--- config.mk ---
export PLATFORM = asap7
export DESIGN_NAME = phy_tx_serializer
export DESIGN_NICKNAME = d
export VERILOG_FILES = /design/src/rtl/phy_pkg.sv /design/src/rtl/phy_tx_frame_builder.sv /design/src/rtl/phy_tx_serializer.sv
export SDC_FILE = /design/constraint.sdc
export NUM_CORES = 1
export LEC_CHECK = 0
export BUFFER_PORTS_ARGS = -buffer_cell BUFx2_ASAP7_75t_R
export CORE_UTILIZATION = 40
export CORNER = BC
export CTS_CLUSTER_SIZE = 40
export DETAILED_ROUTE_END_ITERATION = 7
export GPL_ROUTABILITY_DRIVEN = 0
export GPL_TIMING_DRIVEN = 0
export HOLD_SLACK_MARGIN = 12.0
export MAX_ROUTING_LAYER = M5
export PLACE_DENSITY = 0.75
export REMOVE_ABC_BUFFERS = 1
export SETUP_SLACK_MARGIN = 50.0
export SYNTH_ARGS = -nofsm -noshare
export SYNTH_HDL_FRONTEND = slang
export SYNTH_SLANG_ARGS = --single-unit
--- constraint.sdc ---
# times in ps, capacitances in fF
create_clock -name clk_32f -period 150 [get_ports clk_32f]
set_clock_uncertainty 5 [all_clocks]
set_input_delay 0 -clock clk_32f [delete_from_list [all_inputs] [get_ports clk_32f]]
set_output_delay 0 -clock clk_32f [all_outputs]
set_load 2 [all_outputs]
--- src/rtl/phy_pkg.sv ---
// Shared constants, state encoding and helpers for the PHY transmit path.
package phy_pkg;

  localparam logic [7:0] COM_CHAR_DEFAULT = 8'hBC;
  localparam int         FRAME_BITS       = 32;
  localparam int         LANES            = 4;
  localparam int         BYTE_BITS        = 8;
  localparam int         CNT_W            = $clog2(FRAME_BITS);

  typedef enum logic {
    SYNC = 1'b0,
    DATA = 1'b1
  } phy_state_e;

  // One COM character on every lane.
  function automatic logic [FRAME_BITS-1:0] com_frame(input logic [BYTE_BITS-1:0] com);
    return {LANES{com}};
  endfunction

endpackage

--- src/rtl/phy_tx_frame_builder.sv ---
// Combinational frame assembly: lane 0 in the top byte, COM for invalid lanes
// or while synchronising.
module phy_tx_frame_builder
  import phy_pkg::*;
#(
  parameter logic [7:0] COM_CHAR = COM_CHAR_DEFAULT
) (
  input  logic [LANES-1:0][BYTE_BITS-1:0] lane_data_i,
  input  logic [LANES-1:0]                lane_valid_i,
  input  phy_state_e                      state_i,
  output logic [FRAME_BITS-1:0]           frame_o
);

  // NOTE: frame_o gets a full default before any conditional update, so no
  // path through the block leaves it unassigned and no latch is inferred.
  always_comb begin
    frame_o = com_frame(COM_CHAR);
    if (state_i == DATA) begin
      for (int i = 0; i < LANES; i++) begin
        if (lane_valid_i[i]) begin
          frame_o[FRAME_BITS-1-BYTE_BITS*i -: BYTE_BITS] = lane_data_i[i];
        end
      end
    end
  end

endmodule

--- src/rtl/phy_tx_serializer.sv ---
// 4-lane byte-to-serial transmitter, one 32-bit frame per 32 clk_32f cycles.
// Optional COM preamble after reset is enabled by `define PHY_TX_SYNC_PREAMBLE_EN.
module phy_tx_serializer
  import phy_pkg::*;
#(
  parameter int         SYNC_FRAMES = 2,
  parameter logic [7:0] COM_CHAR    = COM_CHAR_DEFAULT
) (
  input  logic       clk_32f,
  input  logic       reset_L,
  input  logic [7:0] in0,
  input  logic [7:0] in1,
  input  logic [7:0] in2,
  input  logic [7:0] in3,
  input  logic       val_in0,
  input  logic       val_in1,
  input  logic       val_in2,
  input  logic       val_in3,
  output logic       in_sample,
  output logic       tx_out,
  output logic       tx_frame,
  output logic       tx_active
);

  logic [CNT_W-1:0]      cnt_q, cnt_d;
  logic [FRAME_BITS-1:0] sh_q, sh_d;
  logic [FRAME_BITS-1:0] frame;
  logic                  load;
  phy_state_e            state;
  phy_state_e            frame_state;

  assign load = (cnt_q == CNT_W'(FRAME_BITS - 1));

`ifdef PHY_TX_SYNC_PREAMBLE_EN
  phy_state_e state_q;
  logic [3:0] sync_cnt_q;
  logic       sync_done;

  // The reset frame is not counted: SYNC_FRAMES further COM frames follow it.
  assign sync_done = (sync_cnt_q == 4'(SYNC_FRAMES));

  always_ff @(posedge clk_32f or negedge reset_L) begin
    if (!reset_L) begin
      state_q    <= SYNC;
      sync_cnt_q <= '0;
    end else if (load && state_q == SYNC) begin
      if (sync_done) begin
        state_q <= DATA;
      end else begin
        sync_cnt_q <= sync_cnt_q + 4'd1;
      end
    end
  end

  assign state = state_q;
  // The frame loaded on the leaving edge already carries lane data.
  assign frame_state = (state_q == SYNC && load && sync_done) ? DATA : state_q;
`else
  assign state       = DATA;
  assign frame_state = DATA;
`endif

  phy_tx_frame_builder #(
    .COM_CHAR (COM_CHAR)
  ) u_frame_builder (
    .lane_data_i  ({in3, in2, in1, in0}),
    .lane_valid_i ({val_in3, val_in2, val_in1, val_in0}),
    .state_i      (frame_state),
    .frame_o      (frame)
  );

  always_comb begin
    cnt_d = cnt_q + CNT_W'(1);
    sh_d  = load ? frame : {sh_q[FRAME_BITS-2:0], 1'b0};
  end

  // NOTE: sequential state is updated with non-blocking assignments so every
  // register samples the pre-edge values of its neighbours.
  always_ff @(posedge clk_32f or negedge reset_L) begin
    if (!reset_L) begin
      cnt_q <= '0;
      sh_q  <= com_frame(COM_CHAR);
    end else begin
      cnt_q <= cnt_d;
      sh_q  <= sh_d;
    end
  end

  assign tx_out    = sh_q[FRAME_BITS-1];
  assign tx_frame  = (cnt_q == '0);
  assign in_sample = load;
  assign tx_active = (state == DATA);

endmodule
--- asap7_excerpts/config.mk ---
# Excerpt of asap7/config.mk
# A value set with ?= is a default, which the design's own settings replace.
export DONT_USE_CELLS          = *x1p*_ASAP7* *xp*_ASAP7*
export DONT_USE_CELLS          += SDF* ICG*
export PLACE_DENSITY ?= 0.60
export MIN_ROUTING_LAYER       ?= M2
export MIN_CLK_ROUTING_LAYER   ?= M4
export MAX_ROUTING_LAYER       ?= M7
--- asap7_excerpts/tech.lef ---
# Excerpt of asap7/lef/asap7_tech_1x_201209.lef
LAYER M2
  TYPE ROUTING ;
  DIRECTION HORIZONTAL ;
  WIDTH 0.018 ;
  PITCH 0.045 0.036 ;
END M2
LAYER M3
  TYPE ROUTING ;
  DIRECTION VERTICAL ;
  PITCH 0.036 ;
  WIDTH 0.018 ;
END M3
LAYER M4
  TYPE ROUTING ;
  DIRECTION HORIZONTAL ;
  PITCH 0.048 ;
  WIDTH 0.024 ;
END M4
LAYER M5
  TYPE ROUTING ;
  DIRECTION VERTICAL ;
  PITCH 0.048 ;
  WIDTH 0.024 ;
END M5
LAYER M6
  TYPE ROUTING ;
  DIRECTION HORIZONTAL ;
  PITCH 0.064 ;
  WIDTH 0.032 ;
END M6
LAYER M7
  TYPE ROUTING ;
  DIRECTION VERTICAL ;
  PITCH 0.064 ;
  WIDTH 0.032 ;
  TYPE ROUTING ;
  DIRECTION VERTICAL ;
END M7
# Excerpt of asap7/lef/asap7sc7p5t_28_R_1x_220121a.lef
SITE asap7sc7p5t
  CLASS CORE ;
  SIZE 0.054 BY 0.270 ;
END asap7sc7p5t
--- asap7_excerpts/setRC.tcl ---
# Excerpt of asap7/setRC.tcl
# Resistance in kohm and capacitance in fF, per um of wire. Final timing uses extracted values instead.
set_layer_rc -layer M2 -resistance 4.62311E-02 -capacitance 1.84542E-01
set_layer_rc -layer M3 -resistance 3.63251E-02 -capacitance 1.53955E-01
set_layer_rc -layer M4 -resistance 2.03083E-02 -capacitance 1.89434E-01
set_layer_rc -layer M5 -resistance 1.93005E-02 -capacitance 1.71593E-01
set_layer_rc -layer M6 -resistance 1.18619E-02 -capacitance 1.76146E-01
set_layer_rc -layer M7 -resistance 1.25311E-02 -capacitance 1.47030E-01
set_wire_rc -signal -resistance 3.23151E-02 -capacitance 1.73323E-01
set_wire_rc -clock -resistance 5.13971E-02 -capacitance 1.44549E-01
--- asap7_excerpts/cells.lib ---
/* Parts of the Liberty data used for synthesis and timing (excerpt, values as in the source). It
   holds, for a selection of cell families, the type with the most instances after synthesis of run
   1. Some cells of the worst setup path after synthesis of run 1 are included. Some of that path's
   arcs have their delay table, with only the index points near the path's slews and loads. Further
   tables are examples, with their first few index points only. All files have the units and
   conditions of the first. Everything else is left out. */
/* asap7/lib/NLDM/asap7sc7p5t_INVBUF_RVT_FF_nldm_220122.lib.gz */
library (asap7sc7p5t_INVBUF_RVT_FF_nldm_211120) {
  delay_model : table_lookup;
  capacitive_load_unit (1,ff);
  leakage_power_unit : "1pW";
  time_unit : "1ps";
  voltage_unit : "1V";
  nom_temperature : 0;
  nom_voltage : 0.77;
  operating_conditions (PVT_0P77V_0C) {
    process : 1;
    temperature : 0;
    voltage : 0.77;
  }
  lu_table_template (delay_template_7x7_x1) {
    variable_1 : input_net_transition;
    variable_2 : total_output_net_capacitance;
  }
  cell (BUFx3_ASAP7_75t_R) {
    area : 0.08748;
    pin (Y) {
      direction : output;
      function : "A";
      max_capacitance : 92.16;
      timing () {
        related_pin : "A";
        timing_sense : positive_unate;
        timing_type : combinational;
        cell_rise (delay_template_7x7_x1) {
          index_1 ("10, 20");
          index_2 ("5.76, 11.52, 23.04");
          values ( \
            "17.6644, 22.9715, 33.2555", \
            "20.3944, 25.6585, 35.9459" \
          );
        }
      }
    }
    pin (A) {
      direction : input;
      capacitance : 0.693513;
    }
  }
  cell (INVx1_ASAP7_75t_R) {
    area : 0.04374;
    leakage_power () {
      value : 32.6162;
    }
    pin (Y) {
      direction : output;
      function : "!A";
      max_capacitance : 46.08;
    }
    pin (A) {
      direction : input;
      capacitance : 0.683716;
    }
  }
  cell (INVx2_ASAP7_75t_R) {
    area : 0.05832;
    pin (Y) {
      direction : output;
      function : "!A";
      max_capacitance : 92.16;
      timing () {
        related_pin : "A";
        timing_sense : negative_unate;
        timing_type : combinational;
        cell_rise (delay_template_7x7_x1) {
          index_1 ("20, 40");
          index_2 ("2.88, 5.76");
          values ( \
            "11.2629, 15.8389", \
            "14.9511, 21.1601" \
          );
        }
      }
    }
    pin (A) {
      direction : input;
      capacitance : 1.32045;
    }
  }
}
/* asap7/lib/NLDM/asap7sc7p5t_OA_RVT_FF_nldm_211120.lib.gz */
library (asap7sc7p5t_OA_RVT_FF_nldm_211120) {
  lu_table_template (delay_template_7x7_x1) {
    variable_1 : input_net_transition;
    variable_2 : total_output_net_capacitance;
  }
  cell (OA21x2_ASAP7_75t_R) {
    area : 0.10206;
    leakage_power () {
      value : 118.393;
    }
    pin (Y) {
      direction : output;
      function : "(A1 * B) + (A2 * B)";
      max_capacitance : 92.16;
      timing () {
        related_pin : "A2";
        timing_sense : positive_unate;
        timing_type : combinational;
        cell_rise (delay_template_7x7_x1) {
          index_1 ("10, 20, 40");
          index_2 ("1.44, 2.88");
          values ( \
            "16.5926, 19.1316", \
            "19.3188, 21.8512", \
            "23.0486, 25.6471" \
          );
        }
      }
    }
    pin (A1) {
      direction : input;
      capacitance : 0.618357;
    }
    pin (A2) {
      direction : input;
      capacitance : 0.64849;
    }
    pin (B) {
      direction : input;
      capacitance : 0.636321;
    }
  }
}
/* asap7/lib/NLDM/asap7sc7p5t_SIMPLE_RVT_FF_nldm_211120.lib.gz */
library (asap7sc7p5t_SIMPLE_RVT_FF_nldm_250407) {
  lu_table_template (delay_template_7x7) {
    variable_1 : input_net_transition;
    variable_2 : total_output_net_capacitance;
  }
  cell (OR5x2_ASAP7_75t_R) {
    area : 0.13122;
    pin (Y) {
      direction : output;
      function : "(A) + (B) + (C) + (D) + (E)";
      max_capacitance : 92.16;
      timing () {
        related_pin : "D";
        timing_sense : positive_unate;
        timing_type : combinational;
        cell_fall (delay_template_7x7) {
          index_1 ("20, 40");
          index_2 ("2.88, 5.76");
          values ( \
            "44.4456, 50.171", \
            "47.3673, 53.0912" \
          );
        }
      }
    }
    pin (A) {
      direction : input;
      capacitance : 0.567263;
    }
    pin (B) {
      direction : input;
      capacitance : 0.522543;
    }
    pin (C) {
      direction : input;
      capacitance : 0.520554;
    }
    pin (D) {
      direction : input;
      capacitance : 0.52043;
    }
    pin (E) {
      direction : input;
      capacitance : 0.562403;
    }
  }
}
/* asap7/lib/NLDM/asap7sc7p5t_SEQ_RVT_FF_nldm_220123.lib */
library (asap7sc7p5t_SEQ_RVT_FF_nldm_220123) {
  lu_table_template (delay_template_7x7) {
    variable_1 : input_net_transition;
    variable_2 : total_output_net_capacitance;
  }
  power_lut_template (passive_power_template_7x1) {
    variable_1 : input_transition_time;
  }
  cell (DFFASRHQNx1_ASAP7_75t_R) {
    area : 0.37908;
    leakage_power () {
      value : 190.671;
    }
    pin (QN) {
      direction : output;
      function : "IQN";
      max_capacitance : 46.08;
      timing () {
        related_pin : "CLK";
        timing_sense : non_unate;
        timing_type : rising_edge;
        cell_fall (delay_template_7x7) {
          index_1 ("5, 10");
          index_2 ("2.88, 5.76");
          values ( \
            "46.7566, 56.3899", \
            "48.2945, 57.9249" \
          );
        }
      }
    }
    pin (CLK) {
      direction : input;
      capacitance : 0.503152;
      internal_power () {
        when : "(!D * !RESETN * !SETN * !QN)";
        rise_power (passive_power_template_7x1) {
          index_1 ("5, 10, 20");
          values ( \
            "0.3345, 0.32966, 0.324972" \
          );
        }
      }
    }
    pin (D) {
      direction : input;
      capacitance : 0.623429;
    }
    pin (RESETN) {
      direction : input;
      capacitance : 0.802909;
    }
    pin (SETN) {
      direction : input;
      capacitance : 1.16446;
    }
    ff (IQN,IQNN) {
      clear : "!SETN";
      clocked_on : "CLK";
      next_state : "!D";
      preset : "!RESETN";
    }
  }
}
======== The excerpt's cells in the synthesized netlist of run 1 ========
cells by type
  cell type                      number  area of all instances (um^2)
  DFFASRHQNx1                    37      14.026
  INVx1                          36      1.575
  OA21x2                         31      3.164
  BUFx3                          4       0.350
  OR5x2                          1       0.131
  INVx2                          1       0.058
  types not in the excerpt (11)  44      4.097
  total                          154     23.401

======== Cell delays on the worst setup path before layout of run 1 ========
No wires, ideal clock.
start of the path
  path kind ............................... register to register
  clock arrival at the launching flip-flop .. 0.0 ps
arc by arc
  cell type    timing arc  edges       input slew (ps)  fanout  load capacitance (fF)  cell delay (ps)  output arrival (ps)
  DFFASRHQNx1  CLK->QN     rise->fall  0.0              7       5.08                   52.6             52.6
  OR5x2        D->Y        fall->fall  37.2             5       3.93                   49.1             101.6
  INVx2        A->Y        fall->rise  20.9             6       4.42                   13.9             115.5
  BUFx3        A->Y        rise->rise  17.7             10      6.48                   20.4             136.0
  OA21x2       A2->Y       rise->rise  16.2             1       0.62                   16.9             152.8
at the end point
  arrival ................................. 152.8 ps
  data required time ...................... 130.4 ps
  path slack .............................. -22.5 ps

==> impl_metrics.toml, run 1 <==
[min_path]
holdPathEnd = "sh_q[8]$_DFF_PN0_"
hp-start = "in2[0]"
holdCritPathClass = "primary input to flop"
min_path_cells = 6

[setup_path]
crit_family = "simple AND/OR/NAND/NOR gates"
critical_path_required_ps = 181
critPathCaptureType = "flop"
worst-path-buf-inv = 2
r2r_start = "cnt_q[2]$_DFF_PN0_"
criticalPathCategory = "flop to flop"
path_max_fanout = 6
slowest_stage = "DFFASRHQNx1"
max_stage_delay_ps = 46
regToRegSetupSlack_ps = -18
r2r-end = "sh_q[27]$_DFF_PN1_"
rr_worst_depth = 5
path_cells = "BUFx3, OR5x2, BUFx6f, OR3x1, OA21x2"
worst_setup_path_start_kind = "flop"
arrival_ps = 199

[sta]
rsz0062_at_grt = "true"
worst_pin_slew_ps = 75.0
relSlewSlack = 0.766
fin_crit_sh = 1.12
timing.final.ws_setup_ps = -18.1
hold_violations = 0
slew_viol_final = 0
fmax_mhz = 5950
fin_crit_ps = 168
setup_violations = 35

[global_route]
grt_util_m4 = 0.0277
grt_usage = 0.117
grt_pass1_vias = 2180
globalRoutem2Util = 0.189
busiest_layer = "M3"
overflow = 0
m3_usage = 0.196
grt_first_pass_wirelength_um = 1010
grt_max_degree = 18

[finish]
fill_cells = 253
syn_to_final_growth_pct = 74.7
drive_gt1_frac = 0.607
final_nets = 411
insertedDiodeCount = 0
final_util = 0.710
design_area_um2 = 40.9
layout_common_cells = "BUFx2 (165), TIEHIx1 (38), DFFASRHQNx1 (37), INVx1 (36), OA21x2 (31)"
final_common_cell = "BUFx2"

[synthesis]
ys_warn_count = 1
ys_types = 17
synth.avg_cell_area_um2 = 0.152
ys_ff_latch = 37
ys_seq_area_frac = 0.599
synth_area_um2 = 23.4
syn_inst = 154

[power]
p_int_uw = 418
leakage_uw = 0.0223
switchingPower_uw = 177
combPwrFrac = 0.218
p_seq_frac = 0.428
p_per_area_nw_per_um2 = 14600
ir_drop_mv = 4.72
p_clk_frac = 0.354
p_sw_frac = 0.298

[route]
drtAntennaViolNets = 0
vias_per_cell = 5.27
drc = 0
drtIter0Drc = 33
wirelength_um = 658
detail_route.wl_per_cell_um = 1.53
route.vias.total = 2267
dr.pass1.iters = 3

[die]
chipHeight_um = 9.65
io_pins = 42
core_area_um2 = 57.6
dieArea_um2 = 93.1
rows = 28
initial_core_util = 0.407
die_w_um = 9.65

[clock_network]
path_clk_slew_ps = 26
clock_latency_ps = 38
cts_made_buffers = 5
cts.sinks = 37
cts_tree = "built"
max-clock-path-buffers = 2
root_buffer = "BUFx2"
htreeDepth = 2

[run]
max_cap_viol_count = 0

[placement]
port_buffers = 40
place_area_um2 = 29.0
dp_hpwl_um = 277

[outcome]
violations = "setup timing"
outcome = "finished with violations"
==> layer usage <==
layer / wire [um] / up-vias
M7: 0 / -
M6: 0 / 0
M5: 16 / 0
M4: 82 / 18
M3: 346 / 164
M2: 212 / 1192
M1: - / 893
==> logic make-up after synthesis <==
| group | count (synthesis) | synth area share |
|---|---|---|
| buffers and inverters | 44 | 0.0960 |
| AND/OR/NAND/NOR | 26 | 0.101 |
| XOR/XNOR | 3 | 0.0206 |
| AO/OA/AOI/OAI | 43 | 0.181 |
| flip-flops | 37 | 0.599 |
| other | 1 | 0.00187 |
==> state kept, by name (all words and copies together) (netlist names) <==
| register | cells |
|---|---|
| sh_q | 32 |
| cnt_q | 5 |
==> cells in the mapped netlist <==
cell type / instances / area share
AND5x1: 1 / 0.0050
OAI21x1: 1 / 0.0050
OR5x2: 1 / 0.0056
OR4x1: 1 / 0.0044
TIEHIx1: 1 / 0.0019
BUFx2: 2 / 0.0062
XOR2x2: 3 / 0.021
INVx2: 1 / 0.0025
AND3x1: 1 / 0.0037
AO21x1: 11 / 0.041
INVx1: 36 / 0.067
AND2x2: 1 / 0.0037
BUFx3: 4 / 0.015
OR3x1: 21 / 0.079
OA21x2: 31 / 0.14
DFFASRHQNx1: 37 / 0.60
BUFx4f: 1 / 0.0050
==> tightest hold or removal path, cell delays in order <==
cell,delay [ps]
BUFx2,11
BUFx2,12
BUFx2,12
BUFx2,12
AO21x1,13
OA21x2,12
==> through the flow <==
| step | hold WS, ps | total power, uW | setup TNS [ps] | setup WS [ps] | std cells |
|---|---|---|---|---|---|
| global route | 12.5 | 613 | -625 | -20.9 | 430 |
| floorplan | -30.8 | 285 | -2488 | -76.7 | 184 |
| global placement | 6.32 | 319 | -3267 | -101 | 280 |
| finish | 13.1 | 595 | -518 | -18.1 | 430 |
| CTS | -12.4 | 581 | -490 | -16.6 | 405 |
| detailed placement | 6.71 | 319 | -3296 | -102 | 280 |
==> power by group through the flow <==
stage | Clock, uW | Combinational, uW | Sequential (uW)
after floorplan | 0 | 22.3 | 263
after global placement | 0 | 55.7 | 263
after detailed placement | 0 | 56.4 | 263
after CTS | 213 | 114 | 255
after global routing | 222 | 135 | 255
final | 211 | 130 | 255
==> timing repair <==
| item | 4_1_cts | 5_1_grt |
|---|---|---|
| setup buffers | 13 | 4 |
| pin swaps | 10 | 5 |
| endpoints found under the setup margin | 39 | 39 |
| gates resized for setup | 17 | 2 |
| cloned | 3 | 0 |
| hold buffers | 101 | 21 |
| endpoints found under the hold margin | 69 | 22 |
==> worst max-delay path by stage <==
stage / from / to / slack [ps] / cells past startpoint
2_1_floorplan: cnt_q[0]$_DFF_PN0_ / sh_q[10]$_DFF_PN1_ / -77 / 3
3_3_place_gp: cnt_q[0]$_DFF_PN0_ / sh_q[21]$_DFF_PN1_ / -101 / 3
3_5_place_dp: cnt_q[0]$_DFF_PN0_ / sh_q[1]$_DFF_PN0_ / -102 / 3
4_1_cts: cnt_q[4]$_DFF_PN0_ / sh_q[24]$_DFF_PN0_ / -17 / 4
5_1_grt: cnt_q[2]$_DFF_PN0_ / sh_q[27]$_DFF_PN1_ / -21 / 5
6_report: cnt_q[2]$_DFF_PN0_ / sh_q[27]$_DFF_PN1_ / -18 / 5
==> cell type report <==
| type | instances | area (um2) | share of cell area |
|---|---|---|---|
| clock inverter | 1 | 0.0729 | 0.00178 |
| timing repair inverter | 1 | 0.102 | 0.00250 |
| tie | 38 | 1.66 | 0.0407 |
| multi-input combinational | 73 | 7.22 | 0.177 |
| inverter | 37 | 1.69 | 0.0414 |
| timing repair buffer | 180 | 13.9 | 0.339 |
| clock buffer | 7 | 0.612 | 0.0150 |
| tap | 56 | 1.63 | 0.0399 |
| sequential | 37 | 14.0 | 0.343 |
Power figures use the tool's default switching activity.
==> run 2, diff against run 1 <==
--- a/config.mk
+++ b/config.mk
@@ -14,7 +14,7 @@
 export GPL_TIMING_DRIVEN = 0
 export HOLD_SLACK_MARGIN = 12.0
 export MAX_ROUTING_LAYER = M5
-export PLACE_DENSITY = 0.75
+export PLACE_DENSITY = 0.72
 export REMOVE_ABC_BUFFERS = 1
 export SETUP_SLACK_MARGIN = 50.0
 export SYNTH_ARGS = -nofsm -noshare
==> constraint.sdc (replaced) <==
# times in ps, capacitances in fF
create_clock -name clk_32f -period 160 [get_ports clk_32f]
set_clock_uncertainty 5 [all_clocks]
set_input_delay 0 -clock clk_32f [delete_from_list [all_inputs] [get_ports clk_32f]]
set_output_delay 0 -clock clk_32f [all_outputs]
set_load 2 [all_outputs]
==> run 2 against run 1 <==
The run still ends with setup timing unresolved; utilization is 0.46 points higher; highest routed layer unchanged; non-clock buffer count is 3 lower; largest power group unchanged; largest cell class unchanged; combinational power is 9% lower; critical path type unchanged.
==> impl_metrics.toml, run 2 (synthesis gave the netlist of run 1 again) <==
[clock_network]
cts_made_buffers = 5
clock_latency_ps = 37
cts_tree = "built"
max-clock-path-buffers = 2
path_clk_slew_ps = 24
root_buffer = "BUFx2"
cts.sinks = 37
htreeDepth = 2

[route]
drc = 0
drtIter0Drc = 57
vias_per_cell = 5.28
wirelength_um = 615
dr.pass1.iters = 3
route.vias.total = 2256
detail_route.wl_per_cell_um = 1.44
drtAntennaViolNets = 0

[setup_path]
criticalPathCategory = "flop to flop"
critical_path_required_ps = 190
worst_setup_path_start_kind = "flop"
critPathCaptureType = "flop"
arrival_ps = 197
path_max_fanout = 15

[sta]
timing.final.ws_setup_ps = -6.89
whs_ps = 13.2
hold_violations = 0
worst_pin_slew_ps = 92.1
rsz0062_at_grt = "true"
setup_violations = 32
fmax_mhz = 5990
slew_viol_final = 0
fin_crit_sh = 1.04
relSlewSlack = 0.712
fin_crit_ps = 167

[finish]
multi_input_area_um2 = 7.39
final_cells = 427
largest_reg_flops = 32
reg.largest.list = "sh_q x32, cnt_q x5"
largest-register = "sh_q"
layout_common_cells = "BUFx2 (161), TIEHIx1 (38), DFFASRHQNx1 (37), INVx1 (36), OA21x2 (31)"
regArea_um2 = 14.0
final_common_cell = "BUFx2"
syn_to_final_growth_pct = 75.8
drive_gt1_frac = 0.606
final_util = 0.715
fill_cells = 271
insertedDiodeCount = 0
final_nets = 409

[power]
switchingPower_uw = 157
p_seq_frac = 0.439
combPwrFrac = 0.217
ir_drop_mv = 4.05
power.total_uw = 544
p_clk_frac = 0.343
p_sw_frac = 0.289
p_per_area_nw_per_um2 = 13200
p_int_uw = 387
leakage_uw = 0.0233

[die]
rows = 28
io_pins = 42
dieArea_um2 = 93.1
die_w_um = 9.65
chipHeight_um = 9.65
core_area_um2 = 57.6
initial_core_util = 0.407

[outcome]
violations = "setup timing"
outcome = "finished with violations"

[min_path]
holdCritPathClass = "primary input to flop"

[placement]
port_buffers = 40
pre_cts_ws_ps = -92.1
dp_hpwl_um = 271
dp.cells = 280

[global_route]
overflow = 0
globalRoutem2Util = 0.162
grt_first_pass_wirelength_um = 931
grt_usage = 0.107
grt_util_m4 = 0.0236
grt_max_degree = 26
busiest_layer = "M3"
m3_usage = 0.187
grt_pass1_vias = 2112

[run]
max_cap_viol_count = 0
-- run 2: metrics by stage --
stage	TNS (ps)	area, um2
after global placement	-2934	29.0
after global routing	-250	41.1
after detailed placement	-2978	29.0
final	-163	41.1
after floorplan	-2158	24.4
after CTS	-102	39.5
-- run 2: layer usage --
metal	vias up	wire, um
M4	20	61
M6	0	0
M2	1221	213
M1	888	-
M7	-	0
M5	0	15
M3	127	325
-- run 2: path summary, 6_finish.rpt --
path,startpoint,endpoint,slack [ps],depth (start not counted)
max,cnt_q[0]$_DFF_PN0_,sh_q[15]$_DFF_PN1_,-7,4
min,in1[0],sh_q[16]$_DFF_PN0_,13,6
max reg2reg,cnt_q[0]$_DFF_PN0_,sh_q[15]$_DFF_PN1_,-7,4
min reg2reg,sh_q[29]$_DFF_PN1_,sh_q[30]$_DFF_PN0_,39,2
max in group asynchronous,reset_L,sh_q[11]$_DFF_PN1_,78,6
min in group asynchronous,reset_L,sh_q[21]$_DFF_PN1_,14,5
-- run 2: final cells by class --
| cell class | count | area share |
|---|---|---|
| clock buffer | 7 | 0.0149 |
| tap | 56 | 0.0397 |
| inverter | 37 | 0.0411 |
| timing repair inverter | 2 | 0.00638 |
| sequential | 37 | 0.341 |
| multi-input combinational | 73 | 0.180 |
| tie | 38 | 0.0404 |
| timing repair buffer | 177 | 0.337 |
-- run 2: power by group through the flow --
| stage | Combinational [uW] | Clock [uW] | Sequential, uW |
|---|---|---|---|
| global route | 123 | 197 | 239 |
| global placement | 52.2 | 0 | 246 |
| CTS | 106 | 188 | 239 |
| detailed placement | 52.7 | 0 | 247 |
| finish | 118 | 187 | 239 |
| floorplan | 20.9 | 0 | 246 |
-- run 2: critical path, stage by stage (launching register included) --
cell and delay [ps]:
DFFASRHQNx1 46, OR5x2 52, BUFx6f 23, OR3x1 23
OA21x2 13
-- run 2: what timing repair did --
| action | CTS | global route |
|---|---|---|
| resized for setup | 26 | 4 |
| cloned | 3 | 1 |
| hold endpoints to repair | 69 | 16 |
| setup buffers | 15 | 3 |
| pin swaps | 12 | 13 |
| setup endpoints to repair | 37 | 39 |
| hold buffers | 101 | 17 |
==> run 3, diff against run 2 <==
--- a/config.mk
+++ b/config.mk
@@ -6,6 +6,7 @@
 export NUM_CORES = 1
 export LEC_CHECK = 0
 export BUFFER_PORTS_ARGS = -buffer_cell BUFx2_ASAP7_75t_R
+export CORE_ASPECT_RATIO = 0.6
 export CORE_UTILIZATION = 40
 export CORNER = BC
 export CTS_CLUSTER_SIZE = 40
==> run 3 against run 2 <==
Total power decreased by 0.11%; first-iteration DRC count decreased by 46%; die area increased by 1.1%; critical path type unchanged; sequential cell count unchanged; setup slack got worse by 2.6 ps; clock power about the same; maximum frequency decreased by 1.5%; the run still ends with setup timing unresolved.
==> impl_metrics.toml, run 3 (synthesis gave the netlist of run 1 again) <==
[placement]
port_buffers = 40
dp_hpwl_um = 291
place_area_um2 = 28.5
pre_cts_ws_ps = -91.4

[finish]
largest-register = "sh_q"
final_nets = 409
reg.largest.list = "sh_q x32, cnt_q x5"
layout_common_cells = "BUFx2 (160), TIEHIx1 (38), DFFASRHQNx1 (37), INVx1 (36), OA21x2 (31)"
drive_gt1_frac = 0.606
insertedDiodeCount = 0
syn_to_final_growth_pct = 74.1
final_common_cell = "BUFx2"
largest_reg_flops = 32
design_area_um2 = 40.8

[setup_path]
critical_path_required_ps = 193
worst_setup_path_start_kind = "flop"
critPathCaptureType = "flop"
r2r_start = "cnt_q[3]$_DFF_PN0_"
criticalPathCategory = "flop to flop"
r2r-end = "sh_q[5]$_DFF_PN1_"
regToRegSetupSlack_ps = -9
arrival_ps = 202
rr_worst_depth = 5
path_max_fanout = 7

[die]
chipHeight_um = 7.92
dieArea_um2 = 94.1
core_area_um2 = 55.7
rows = 21
initial_core_util = 0.420
io_pins = 42
die_w_um = 11.9

[sta]
fmax_mhz = 5900
hold_violations = 0
worst_pin_slew_ps = 87.7
slew_viol_final = 0
fin_crit_ps = 169
setup_violations = 34
fin_crit_sh = 1.06
setup_tns_ps = -225
timing.final.ws_setup_ps = -9.45
whs_ps = 13.8
rsz0062_at_grt = "true"
relSlewSlack = 0.726

[route]
route.vias.total = 2294
drtIter0Drc = 31
detail_route.wl_per_cell_um = 1.51
vias_per_cell = 5.55
drtAntennaViolNets = 0
drc = 0
dr.pass1.iters = 3
wirelength_um = 625

[clock_network]
root_buffer = "BUFx2"
htreeDepth = 2
path_clk_slew_ps = 24
cts_tree = "built"
cts_made_buffers = 5
cts.sinks = 37
clock_latency_ps = 38
max-clock-path-buffers = 2

[global_route]
grt_pass1_vias = 2212
grt_max_degree = 25
grt_first_pass_wirelength_um = 1010
overflow = 0
grt_usage = 0.115

[min_path]
holdCritPathClass = "primary input to async pin"

[power]
ir_drop_mv = 5.36
p_per_area_nw_per_um2 = 13300
power.total_uw = 543
leakage_uw = 0.0234

[outcome]
violations = "setup timing"
outcome = "finished with violations"

[run]
max_cap_viol_count = 0
-- run 3: power by group --
part	internal, uW	total (uW)	switching [uW]	leakage [uW]
Sequential	237	239	2.36	0.00407
Clock	78.2	187	109	0.000413
Combinational	71.4	117	46.0	0.0189
-- run 3: routing by layer --
| layer | wire length [um] | vias up | track usage |
|---|---|---|---|
| M7 | 0 | - | - |
| M6 | 0 | 0 | - |
| M5 | 22 | 0 | 0.0300 |
| M4 | 74 | 31 | 0.0369 |
| M3 | 302 | 152 | 0.173 |
| M2 | 226 | 1223 | 0.192 |
| M1 | - | 888 | - |
-- run 3: what timing repair did --
item	4_1_cts	5_1_grt
cloned	4	0
endpoints found under the setup margin	37	39
gates resized for setup	29	1
hold endpoints to repair	69	16
setup buffers	15	4
pin swaps	15	7
hold buffers	101	16
-- run 3: area by class of cell --
class / instances / area, um2
sequential: 37 / 14.0
clock buffer: 7 / 0.612
fill: 273 / 15.0
timing repair buffer: 177 / 13.9
inverter: 37 / 1.69
tie: 38 / 1.66
tap: 42 / 1.22
timing repair inverter: 2 / 0.262
multi-input combinational: 73 / 7.39
-- run 3: stage by stage --
stage,utilization,std cells
detailed placement,0.512,266
CTS,0.704,393
global placement,0.512,266
global route,0.731,413
finish,0.731,413
floorplan,-,184
-- run 3: how the worst max path moves through the flow --
stage / end / cells past startpoint / slack [ps] / from
floorplan: sh_q[10]$_DFF_PN1_ / 3 / -67 / cnt_q[0]$_DFF_PN0_
global placement: sh_q[13]$_DFF_PN1_ / 3 / -91 / cnt_q[0]$_DFF_PN0_
detailed placement: sh_q[4]$_DFF_PN1_ / 3 / -91 / cnt_q[0]$_DFF_PN0_
CTS: in_sample / 3 / -7 / cnt_q[3]$_DFF_PN0_
global route: in_sample / 3 / -12 / cnt_q[3]$_DFF_PN0_
finish: sh_q[5]$_DFF_PN1_ / 5 / -9 / cnt_q[3]$_DFF_PN0_
-- run 3: critical path, cell delays in order, from the launching register on --
cell	delay, ps
DFFASRHQNx1	47
BUFx3	18
OR5x2	44
BUFx6f	19
OR3x1	21
OA21x2	13
